`config.mk`:
```
export PLATFORM = asap7
export DESIGN_NAME = sdram_host_arbiter
export DESIGN_NICKNAME = d
export VERILOG_FILES = /design/src/rtl/sdram_arb_pkg.sv /design/src/rtl/sdram_host_arbiter_rr_picker.sv /design/src/rtl/sdram_host_arbiter.sv
export SDC_FILE = /design/constraint.sdc
export NUM_CORES = 1
export LEC_CHECK = 0
export BUFFER_PORTS_ARGS = -buffer_cell BUFx2_ASAP7_75t_R
export CAP_MARGIN = 30
export CORE_MARGIN = 3
export CORE_UTILIZATION = 45
export CORNER = WC
export CTS_BUF_LIST = BUFx8_ASAP7_75t_R
export DETAILED_ROUTE_END_ITERATION = 8
export PLACE_DENSITY_LB_ADDON = 0.1
export SYNTH_ARGS = -nofsm -noshare
export SYNTH_HDL_FRONTEND = slang
export SYNTH_HIERARCHICAL = 1
export SYNTH_MINIMUM_KEEP_SIZE = 0
export SYNTH_SLANG_ARGS = --single-unit
```
`constraint.sdc`:
```
# times in ps, capacitances in fF
create_clock -name clk -period 425 [get_ports clk]
set_input_delay 21.25 -clock clk [delete_from_list [all_inputs] [get_ports clk]]
set_output_delay 21.25 -clock clk [all_outputs]
set_load 1 [all_outputs]
```
`src/rtl/sdram_arb_pkg.sv`:
```
// sdram_arb_pkg: shared FSM states, default widths and timeout-counter sizing for sdram_host_arbiter
package sdram_arb_pkg;
  typedef enum logic [1:0] {IDLE, WRITE, READ, SETTLE} arb_state_t;
  localparam int DEF_NUM_CLIENTS = 3;
  localparam int DEF_ADDR_WIDTH = 24;
  localparam int DEF_DATA_WIDTH = 16;
  localparam int DEF_RD_TIMEOUT = 1023;
  function automatic int tmo_width(input int rd_timeout);
    return $clog2(rd_timeout + 1);
  endfunction
endpackage

```
`src/rtl/sdram_host_arbiter_rr_picker.sv`:
```
// rr_picker: round-robin one-hot pick after the last granted index; SDRAM_ARB_CLIENT0_PRIORITY_EN lets client 0 override
module rr_picker #(
  parameter int N = 3,
  parameter int IW = (N > 1) ? $clog2(N) : 1
) (
  input  logic [N-1:0]  req,
  input  logic [IW-1:0] last,
  output logic [N-1:0]  pick,
  output logic [IW-1:0] idx,
  output logic          valid
);
  int best;
  // nearest requester after last wins, wrapping through the vector
  always_comb begin
    idx = '0;
    best = N;
    for (int c = 0; c < N; c++)
      if (req[c] && (c - int'(last) + N - 1) % N < best) begin
        best = (c - int'(last) + N - 1) % N;
        idx = IW'(c);
      end
`ifdef SDRAM_ARB_CLIENT0_PRIORITY_EN
    if (req[0]) idx = '0;
`endif
    valid = |req;
    pick = '0;
    pick[idx] = valid;
  end
endmodule

```
`src/rtl/sdram_host_arbiter.sv`:
```
// sdram_host_arbiter: shares the sdram_controller host port among clients; SDRAM_ARB_CLIENT0_PRIORITY_EN gives client 0 priority
module sdram_host_arbiter
  import sdram_arb_pkg::*;
#(
  parameter int NUM_CLIENTS = DEF_NUM_CLIENTS,
  parameter int ADDR_WIDTH  = DEF_ADDR_WIDTH,
  parameter int DATA_WIDTH  = DEF_DATA_WIDTH,
  parameter int RD_TIMEOUT  = DEF_RD_TIMEOUT
) (
  input  logic                              clk,
  input  logic                              rst,
  input  logic [NUM_CLIENTS-1:0]            cl_req,
  input  logic [NUM_CLIENTS-1:0]            cl_we,
  input  logic [NUM_CLIENTS*ADDR_WIDTH-1:0] cl_addr,
  input  logic [NUM_CLIENTS*DATA_WIDTH-1:0] cl_wdata,
  output logic [NUM_CLIENTS-1:0]            cl_gnt,
  output logic [NUM_CLIENTS-1:0]            cl_rvalid,
  output logic [DATA_WIDTH-1:0]             cl_rdata,
  output logic                              cl_rerr,
  output logic [ADDR_WIDTH-1:0]             ctrl_wr_addr,
  output logic [ADDR_WIDTH-1:0]             ctrl_rd_addr,
  output logic [DATA_WIDTH-1:0]             ctrl_wr_data,
  output logic                              ctrl_wr_enable,
  output logic                              ctrl_rd_enable,
  input  logic [DATA_WIDTH-1:0]             ctrl_rd_data,
  input  logic                              ctrl_rd_ready,
  input  logic                              ctrl_busy,
  output logic                              arb_timeout
);
  localparam int IW = (NUM_CLIENTS > 1) ? $clog2(NUM_CLIENTS) : 1;
  localparam int TW = tmo_width(RD_TIMEOUT);
  arb_state_t state, state_d;
  logic [IW-1:0] last_grant, pick_idx;
  logic [NUM_CLIENTS-1:0] pick, owner;
  logic pick_valid, pick_we, upd_last, accept, rd_done, rd_tmo;
  logic [TW-1:0] wait_cnt;
  logic [ADDR_WIDTH-1:0] addr_q;
  logic [DATA_WIDTH-1:0] wdata_q;

  rr_picker #(.N(NUM_CLIENTS), .IW(IW)) u_pick (
    .req(cl_req),
    .last(last_grant),
    .pick(pick),
    .idx(pick_idx),
    .valid(pick_valid)
  );

  assign pick_we = cl_we[pick_idx];
`ifdef SDRAM_ARB_CLIENT0_PRIORITY_EN
  assign upd_last = pick_idx != '0;
`else
  assign upd_last = 1'b1;
`endif
  assign ctrl_wr_enable = state == WRITE;
  assign ctrl_rd_enable = state == READ;
  assign ctrl_wr_addr = addr_q;
  assign ctrl_rd_addr = addr_q;
  assign ctrl_wr_data = wdata_q;

  // arbitration decision, read completion/abort and next state
  always_comb begin
    accept = state == IDLE && pick_valid && !ctrl_busy;
    rd_done = state == READ && ctrl_rd_ready;
    rd_tmo = state == READ && !ctrl_rd_ready && wait_cnt == TW'(RD_TIMEOUT - 1);
    state_d = accept ? (pick_we ? WRITE : READ)
            : (state == WRITE || rd_done || rd_tmo) ? SETTLE
            : state == SETTLE ? IDLE : state;
  end

  // state register
  always_ff @(posedge clk)
    if (rst) state <= IDLE;
    else state <= state_d;

  // request latching, client pulses, read data and the sticky timeout flag
  always_ff @(posedge clk)
    if (rst) begin
      last_grant <= IW'(NUM_CLIENTS - 1);
      owner <= '0;
      addr_q <= '0;
      wdata_q <= '0;
      wait_cnt <= '0;
      cl_gnt <= '0;
      cl_rvalid <= '0;
      cl_rdata <= '0;
      cl_rerr <= 1'b0;
      arb_timeout <= 1'b0;
    end else begin
      cl_gnt <= accept ? pick : '0;
      cl_rvalid <= (rd_done || rd_tmo) ? owner : '0;
      cl_rerr <= rd_tmo;
      cl_rdata <= rd_done ? ctrl_rd_data : rd_tmo ? '0 : cl_rdata;
      arb_timeout <= arb_timeout | rd_tmo;
      wait_cnt <= accept ? '0 : state == READ ? wait_cnt + 1'b1 : wait_cnt;
      if (accept) begin
        owner <= pick;
        addr_q <= ADDR_WIDTH'(cl_addr >> (ADDR_WIDTH * int'(pick_idx)));
        wdata_q <= DATA_WIDTH'(cl_wdata >> (DATA_WIDTH * int'(pick_idx)));
        if (upd_last) last_grant <= pick_idx;
      end
    end
endmodule

```
### After elaboration in Yosys (flattened, before gate mapping)

Index checks and enable logic that the tools add are counted.

| word-level totals | value |
|---|---|
| logic and storage cells | 75 |
| flip-flop bits (word level) | 81 |
| output and inout bits | 90 |

| cells by class | value |
|---|---|
| bitwise logic cells | 4 |
| add/sub/neg operators | 10 |
| $mul | 1 |
| mux-type cells | 14 |
| reduce and logical (&&, ||, !) cells | 21 |
| equal/unequal tests | 4 |
| shift operators | 2 |
| div/mod/pow operators | 3 |
| $lt $le $gt $ge | 5 |

Operator list:

| operator | count |
|---|---|
| 32-bit by 3-bit remainder unit with 32-bit output (second input constant) | 3 |
| 32-bit by 2-bit subtractor with 32-bit output (second input constant) | 3 |
| 72-bit by 7-bit >> shifter with 24-bit output | 1 |
| 32-bit by 3-bit adder with 32-bit output (second input constant) | 2 |
| 32-bit less-than comparator | 2 |
| 32-bit two-way mux | 2 |
| 48-bit by 6-bit >> shifter with 16-bit output | 1 |
| 32-bit by 3-bit less-than comparator with 1-bit output (second input constant) | 1 |
| 16-bit two-way mux | 2 |
| 10-bit by 1-bit adder with 10-bit output (second input constant) | 1 |
| 10-bit equality test (second input constant) | 1 |
| 2-bit two-way mux | 5 |
| 1-bit logical AND | 9 |
| 2-bit OR reduction | 3 |
| 1-bit by 2-bit subtractor with 3-bit output (first input constant) | 2 |
| 3-bit by 3-bit adder with 4-bit output (second input constant) | 1 |
| 2-bit equality test (second input constant) | 2 |
| 2-bit by 2-bit multiplier with 4-bit output (first input constant) | 1 |
| 3-bit AND | 1 |
| 1-bit logical OR | 3 |
| 2-bit by 3-bit less-than comparator with 1-bit output (second input constant) | 1 |
| 1-bit two-way mux | 3 |
| 3-bit nonzero test | 1 |
| 3-bit OR reduction | 1 |
| 10 further kinds | 12 |

### Depth between registers and ports, before layout

| depth | value |
|---|---|
| word-level depth | 18 |
| gate-level depth with buffers | 10 |
| depth with buffers taken out | 8 |

### By module

Netlist, hierarchy kept.

By module, submodules not included:

| module | seq. area each (um^2) | cells each | times used | area each (um^2) |
|---|---|---|---|---|
| sdram_host_arbiter | 23.620 | 514 | 1 | 61.994 |
| rr_picker | 0.000 | 13 | 1 | 1.210 |

### Worst setup path after synthesis

OpenSTA, ideal clock, no wires.

| timing path | value |
|---|---|
| kind | register -> register |
| from | register last_grant[1] |
| to | register addr_q[19], in the netlist ctrl_rd_addr[19] |
| stages on the path, launching flop included | 11 |
| data required time | 416.5 ps |
| path buffers | 2 |
| clock period less this slack | 452.9 ps |
| path slack | -27.9 ps |
| data arrival time | 444.4 ps |
| path through | DFFHQNx1 INVx1 INVx2 AOI21x1 OA21x2 INVx1 AND2x2 BUFx2 AO221x1 OA211x2 BUFx2 |

| between the ends | value |
|---|---|
| word-level cells in the longest chain between the ends | 15 |

RTL lines:

| item | RTL line | source |
|---|---|---|
| start: declaration | sdram_host_arbiter.sv:33 | `logic [IW-1:0] last_grant, pick_idx;` |
| start signal: assignment | sdram_host_arbiter.sv:78 | `last_grant <= IW'(NUM_CLIENTS - 1);` |
| start signal: assignment | sdram_host_arbiter.sv:99 | `if (upd_last) last_grant <= pick_idx;` |
| 1-bit by 2-bit subtractor with 3-bit output | sdram_host_arbiter_rr_picker.sv:18, sdram_host_arbiter_rr_picker.sv:19 |  |
| 3-bit by 3-bit adder with 4-bit output | sdram_host_arbiter_rr_picker.sv:18, sdram_host_arbiter_rr_picker.sv:19 |  |
| 32-bit by 2-bit subtractor with 32-bit output | sdram_host_arbiter_rr_picker.sv:18, sdram_host_arbiter_rr_picker.sv:19 |  |
| 32-bit by 3-bit remainder unit with 32-bit output | sdram_host_arbiter_rr_picker.sv:18, sdram_host_arbiter_rr_picker.sv:19 |  |
| 32-bit by 3-bit less-than comparator with 1-bit output | sdram_host_arbiter_rr_picker.sv:18 | `if (req[c] && (c - int'(last) + N - 1) % N < best) begin` |
| 1-bit logical AND | sdram_host_arbiter_rr_picker.sv:18 |  |
| 32-bit two-way mux | sdram_host_arbiter_rr_picker.sv:18 |  |
| 32-bit less-than comparator | sdram_host_arbiter_rr_picker.sv:18 |  |
| 1-bit logical AND | sdram_host_arbiter_rr_picker.sv:18 |  |
| 32-bit two-way mux | sdram_host_arbiter_rr_picker.sv:18 |  |
| 32-bit less-than comparator | sdram_host_arbiter_rr_picker.sv:18 |  |
| 1-bit logical AND | sdram_host_arbiter_rr_picker.sv:18 |  |
| 2-bit two-way mux (*) | sdram_host_arbiter_rr_picker.sv:18 |  |
| net pick_idx[0] | sdram_host_arbiter.sv:33 |  |
| 2-bit by 2-bit multiplier with 4-bit output (*) | sdram_host_arbiter.sv:97 | `addr_q <= ADDR_WIDTH'(cl_addr >> (ADDR_WIDTH * int'(pick_idx)));` |
| 72-bit by 7-bit >> shifter with 24-bit output (*) | sdram_host_arbiter.sv:97 |  |
| end signal: assignment | sdram_host_arbiter.sv:97 |  |
| end: declaration | sdram_host_arbiter.sv:37 | `logic [ADDR_WIDTH-1:0] addr_q;` |

Mark *: on every way through the listed nets, which the timed path passes. The rest lies on a longest branch.
A chain may end at the register's enable or synchronous reset.

### Worst setup path after layout

| timing path | value |
|---|---|
| from | register last_grant[1] |
| to | register addr_q[7], in the netlist ctrl_rd_addr[7] |

Same word-level chain as after synthesis.

==> metrics <==
register area=23.6 µm²; Ant. Diodes=0; most frequent CP cell=INVx2; CP startpoint=last_grant[1]; Die Y=17.9 µm; area delta synth->final=29.6%; Setup crit end kind=flip-flop; dpl hpwl=approximately 1.7 mm; wire length on M4=roughly 400 µm; # port buffers=235; Top FF cell, synth=DFFHQNx1; Residual DRC=0; vias per inst=6.77; layout cell share with drive strength beyond 1=58.9%; max-cap viol count=0; yosys warns=33; Area contributors post-synth=DFFHQNx1, BUFx2, AO221x1; per-cell routed wire length=2.60 µm; Slew headroom=between 50% and 60%; vias in the first global route=5230; core footprint=137 µm²; first-pass GRT wire length=2.99 mm; M3 Use GR=around 11%; Buf+Inv Stages, Crit Path=3; worst r2r src=last_grant[1]; Critical Path Max Stage Delay=86 ps; CP Data Required Time=a little under 500 ps; largest net degree at the start of global routing=26; width of the die=17.9 µm; CP Cell Sequence=INVx2, INVx2, AOI21x1, OA21x2, BUFx3, AND2x2, AO21x1, AO221x1, OA211x2; Clock Pin Slew Worst Setup and Hold Paths=26 ps; fillcell total=755; GRT Total Usage=between 7 and 8%; CP endpoint=ctrl_rd_addr[7]; grt peak-use layer=M2; final period utilization=98.0%; CP top delay family=compound AO/OA/AOI/OAI gates; M4 track demand over resource=7.41%; outcome=finished clean; Critical Path Stages=9; FMAX=2.40 GHz; #FFs+latches synth=81; Final Critical Period=417 ps; Initial DRT Pass Iterations=4; Final Power=approximately 530 µW; asr flop ratio synth=0%; M2 WL=662 µm; number of distinct library cells after synthesis=33; Num CTS Buffers=9; static leakage=1.06 µW; area of the multi-input gates=26.9 µm²; # IOs=236; Worst Tran Pin Value=~150 ps; routing usage on M2=roughly an eighth; Setup TNS=0 ps; RD Place Congestion=0.536; power density over the cells=6420 nW/µm²; worst r2r dst=ctrl_rd_addr[7]; M3 routed WL=742 µm; CTS tree=built; CP Launch Type=flip-flop; Remaining Overflow, GRT=0; maximum clock path buffer count=2; synthesized netlist cell count=527; CTS sink count=81; Max VDD drop=0.00270 V; Mapped Area=63.2 µm²; Synth top area share=37.4%; HP Class=in -> reg; die area=319 µm²; Rows=43; Final Max Slew Viols=0; slowest CP cell=DFFHQNx1; Reg2Reg Depth=9; RSZ-0062 raised after global routing=yes; Initial Utilization=46.0%; clock skew=4.80 ps; Hold Startpoint=rst; top cells by count, synth=BUFx2, DFFHQNx1, INVx1; total routed wirelength=approximately 2.1 mm; Post-layout nets=approximately 870; Routed Antenna Nets=0; syn avg cell area=between 0.1 and 0.15 µm²; detailed-route via count=5489; top cell type by total area after synthesis=DFFHQNx1; CP max FO=9; syn_nets=673; R2R setup slack=8 ps; critical path type=reg -> reg; worst skew pair latency=78 ps; first-iteration detailed-routing DRC count=roughly 170; Worst EP arrival=488 ps; Seq/Total Area, Yosys=37.4%; CTS HTree Levels=3; Fin. Hold Viols=0; count leader, synth=BUFx2; Setup Viol. Count Final=0; Root Driver=BUFx8
[per-stage QoR]
step                      std cells  utilization (%)  hold slack [ps]  setup WS (ps)  cell area [µm²]
after floorplan                 527                -             39.8         -0.920             63.4
after global placement          755             55.5             57.8           11.9             76.2
after detailed placement        755             55.5             58.3           5.50             76.2
after CTS                       808             59.2             1.05           1.63             81.3
after global routing            811             59.6             2.19          -3.91             81.9
final                           811             59.6             6.13           8.48             81.9
[layout by cell type, fill, tap and decap left out, types with 4 or more instances in the layout]
cell type,Yosys,final
AND2x2,51,50
INVx2,2,6
AO32x1,16,16
DFFHQNx1,81,81
BUFx6f,2,8
AO21x1,45,45
INVx1,79,75
OAI21x1,6,6
OR3x1,4,4
AO221x1,40,40
AOI21x1,4,4
AND3x1,7,7
BUFx8,0,9
BUFx2,102,289
OA211x2,42,42
[worst min path at each step]
| stage | cells after the start | slack (ps) | to |
|---|---|---|---|
| global placement | 2 | 58 | cl_rdata[13] |
| finish | 3 | 6 | arb_timeout |
| floorplan | 1 | 40 | ctrl_rd_addr[21] |
| CTS | 3 | 1 | arb_timeout |
| detailed placement | 2 | 58 | cl_rdata[13] |
| global route | 3 | 2 | arb_timeout |
[repair_timing]
| action | 4_1_cts | 5_1_grt |
|---|---|---|
| gates cloned | 0 | 2 |
| hold endpoints to repair | 24 | 0 |
| setup buffers | 1 | 1 |
| endpoints found under the setup margin | 2 | 39 |
| pin swaps | 1 | 2 |
| resized for setup | 0 | 12 |
| hold buffers | 36 | 0 |
[flip-flops by register name, summed over array words and instances, names as in the netlist]
| signal | count |
|---|---|
| last_grant | 2 |
| owner | 3 |
| arb_timeout | 1 |
| wait_cnt | 10 |
| state | 2 |
| cl_rdata | 16 |
| ctrl_rd_addr | 24 |
| cl_rerr | 1 |
| cl_rvalid | 3 |
| ctrl_wr_data | 16 |
| cl_gnt | 3 |
[layout make-up]
type	instances	area share [%]
Sequential cell	81	28.8
Tap cell	86	3.06
Timing Repair Buffer	302	27.8
Inverter	81	4.45
Multi-Input combinational cell	245	32.9
Clock buffer	9	1.92
Clock inverter	7	1.05
[worst register-to-register path, stage delays in order, from the launching register on]
cell and delay, ps:
DFFHQNx1 86, INVx2 23, INVx2 17, AOI21x1 15
OA21x2 55, BUFx3 46, AND2x2 38, AO21x1 34
AO221x1 42, OA211x2 53
[per-layer routing]
layer,vias up,part of all wire [%]
M4,182,19
M7,-,0
M2,2767,31
M1,2122,-
M5,2,14
M6,0,0
M3,416,35
[report_power, final]
part	internal [µW]	total [µW]	switching, µW
Sequential	212	219	6.85
Combinational	93.2	173	78.8
Clock	63.7	134	70.3
[cell families (layout without fill, tap and decap cells)]
group | count (synthesis) | after routing | synth area share, %
AOI/OAI and AO/OA | 160 | 160 | 29.7
xor gates and xnor gates | 3 | 3 | 0.761
buffers and inverters | 201 | 399 | 20.1
DFF | 81 | 81 | 37.4
and+or+nand+nor | 82 | 82 | 12.1
(Power assumes the default switching activity.)
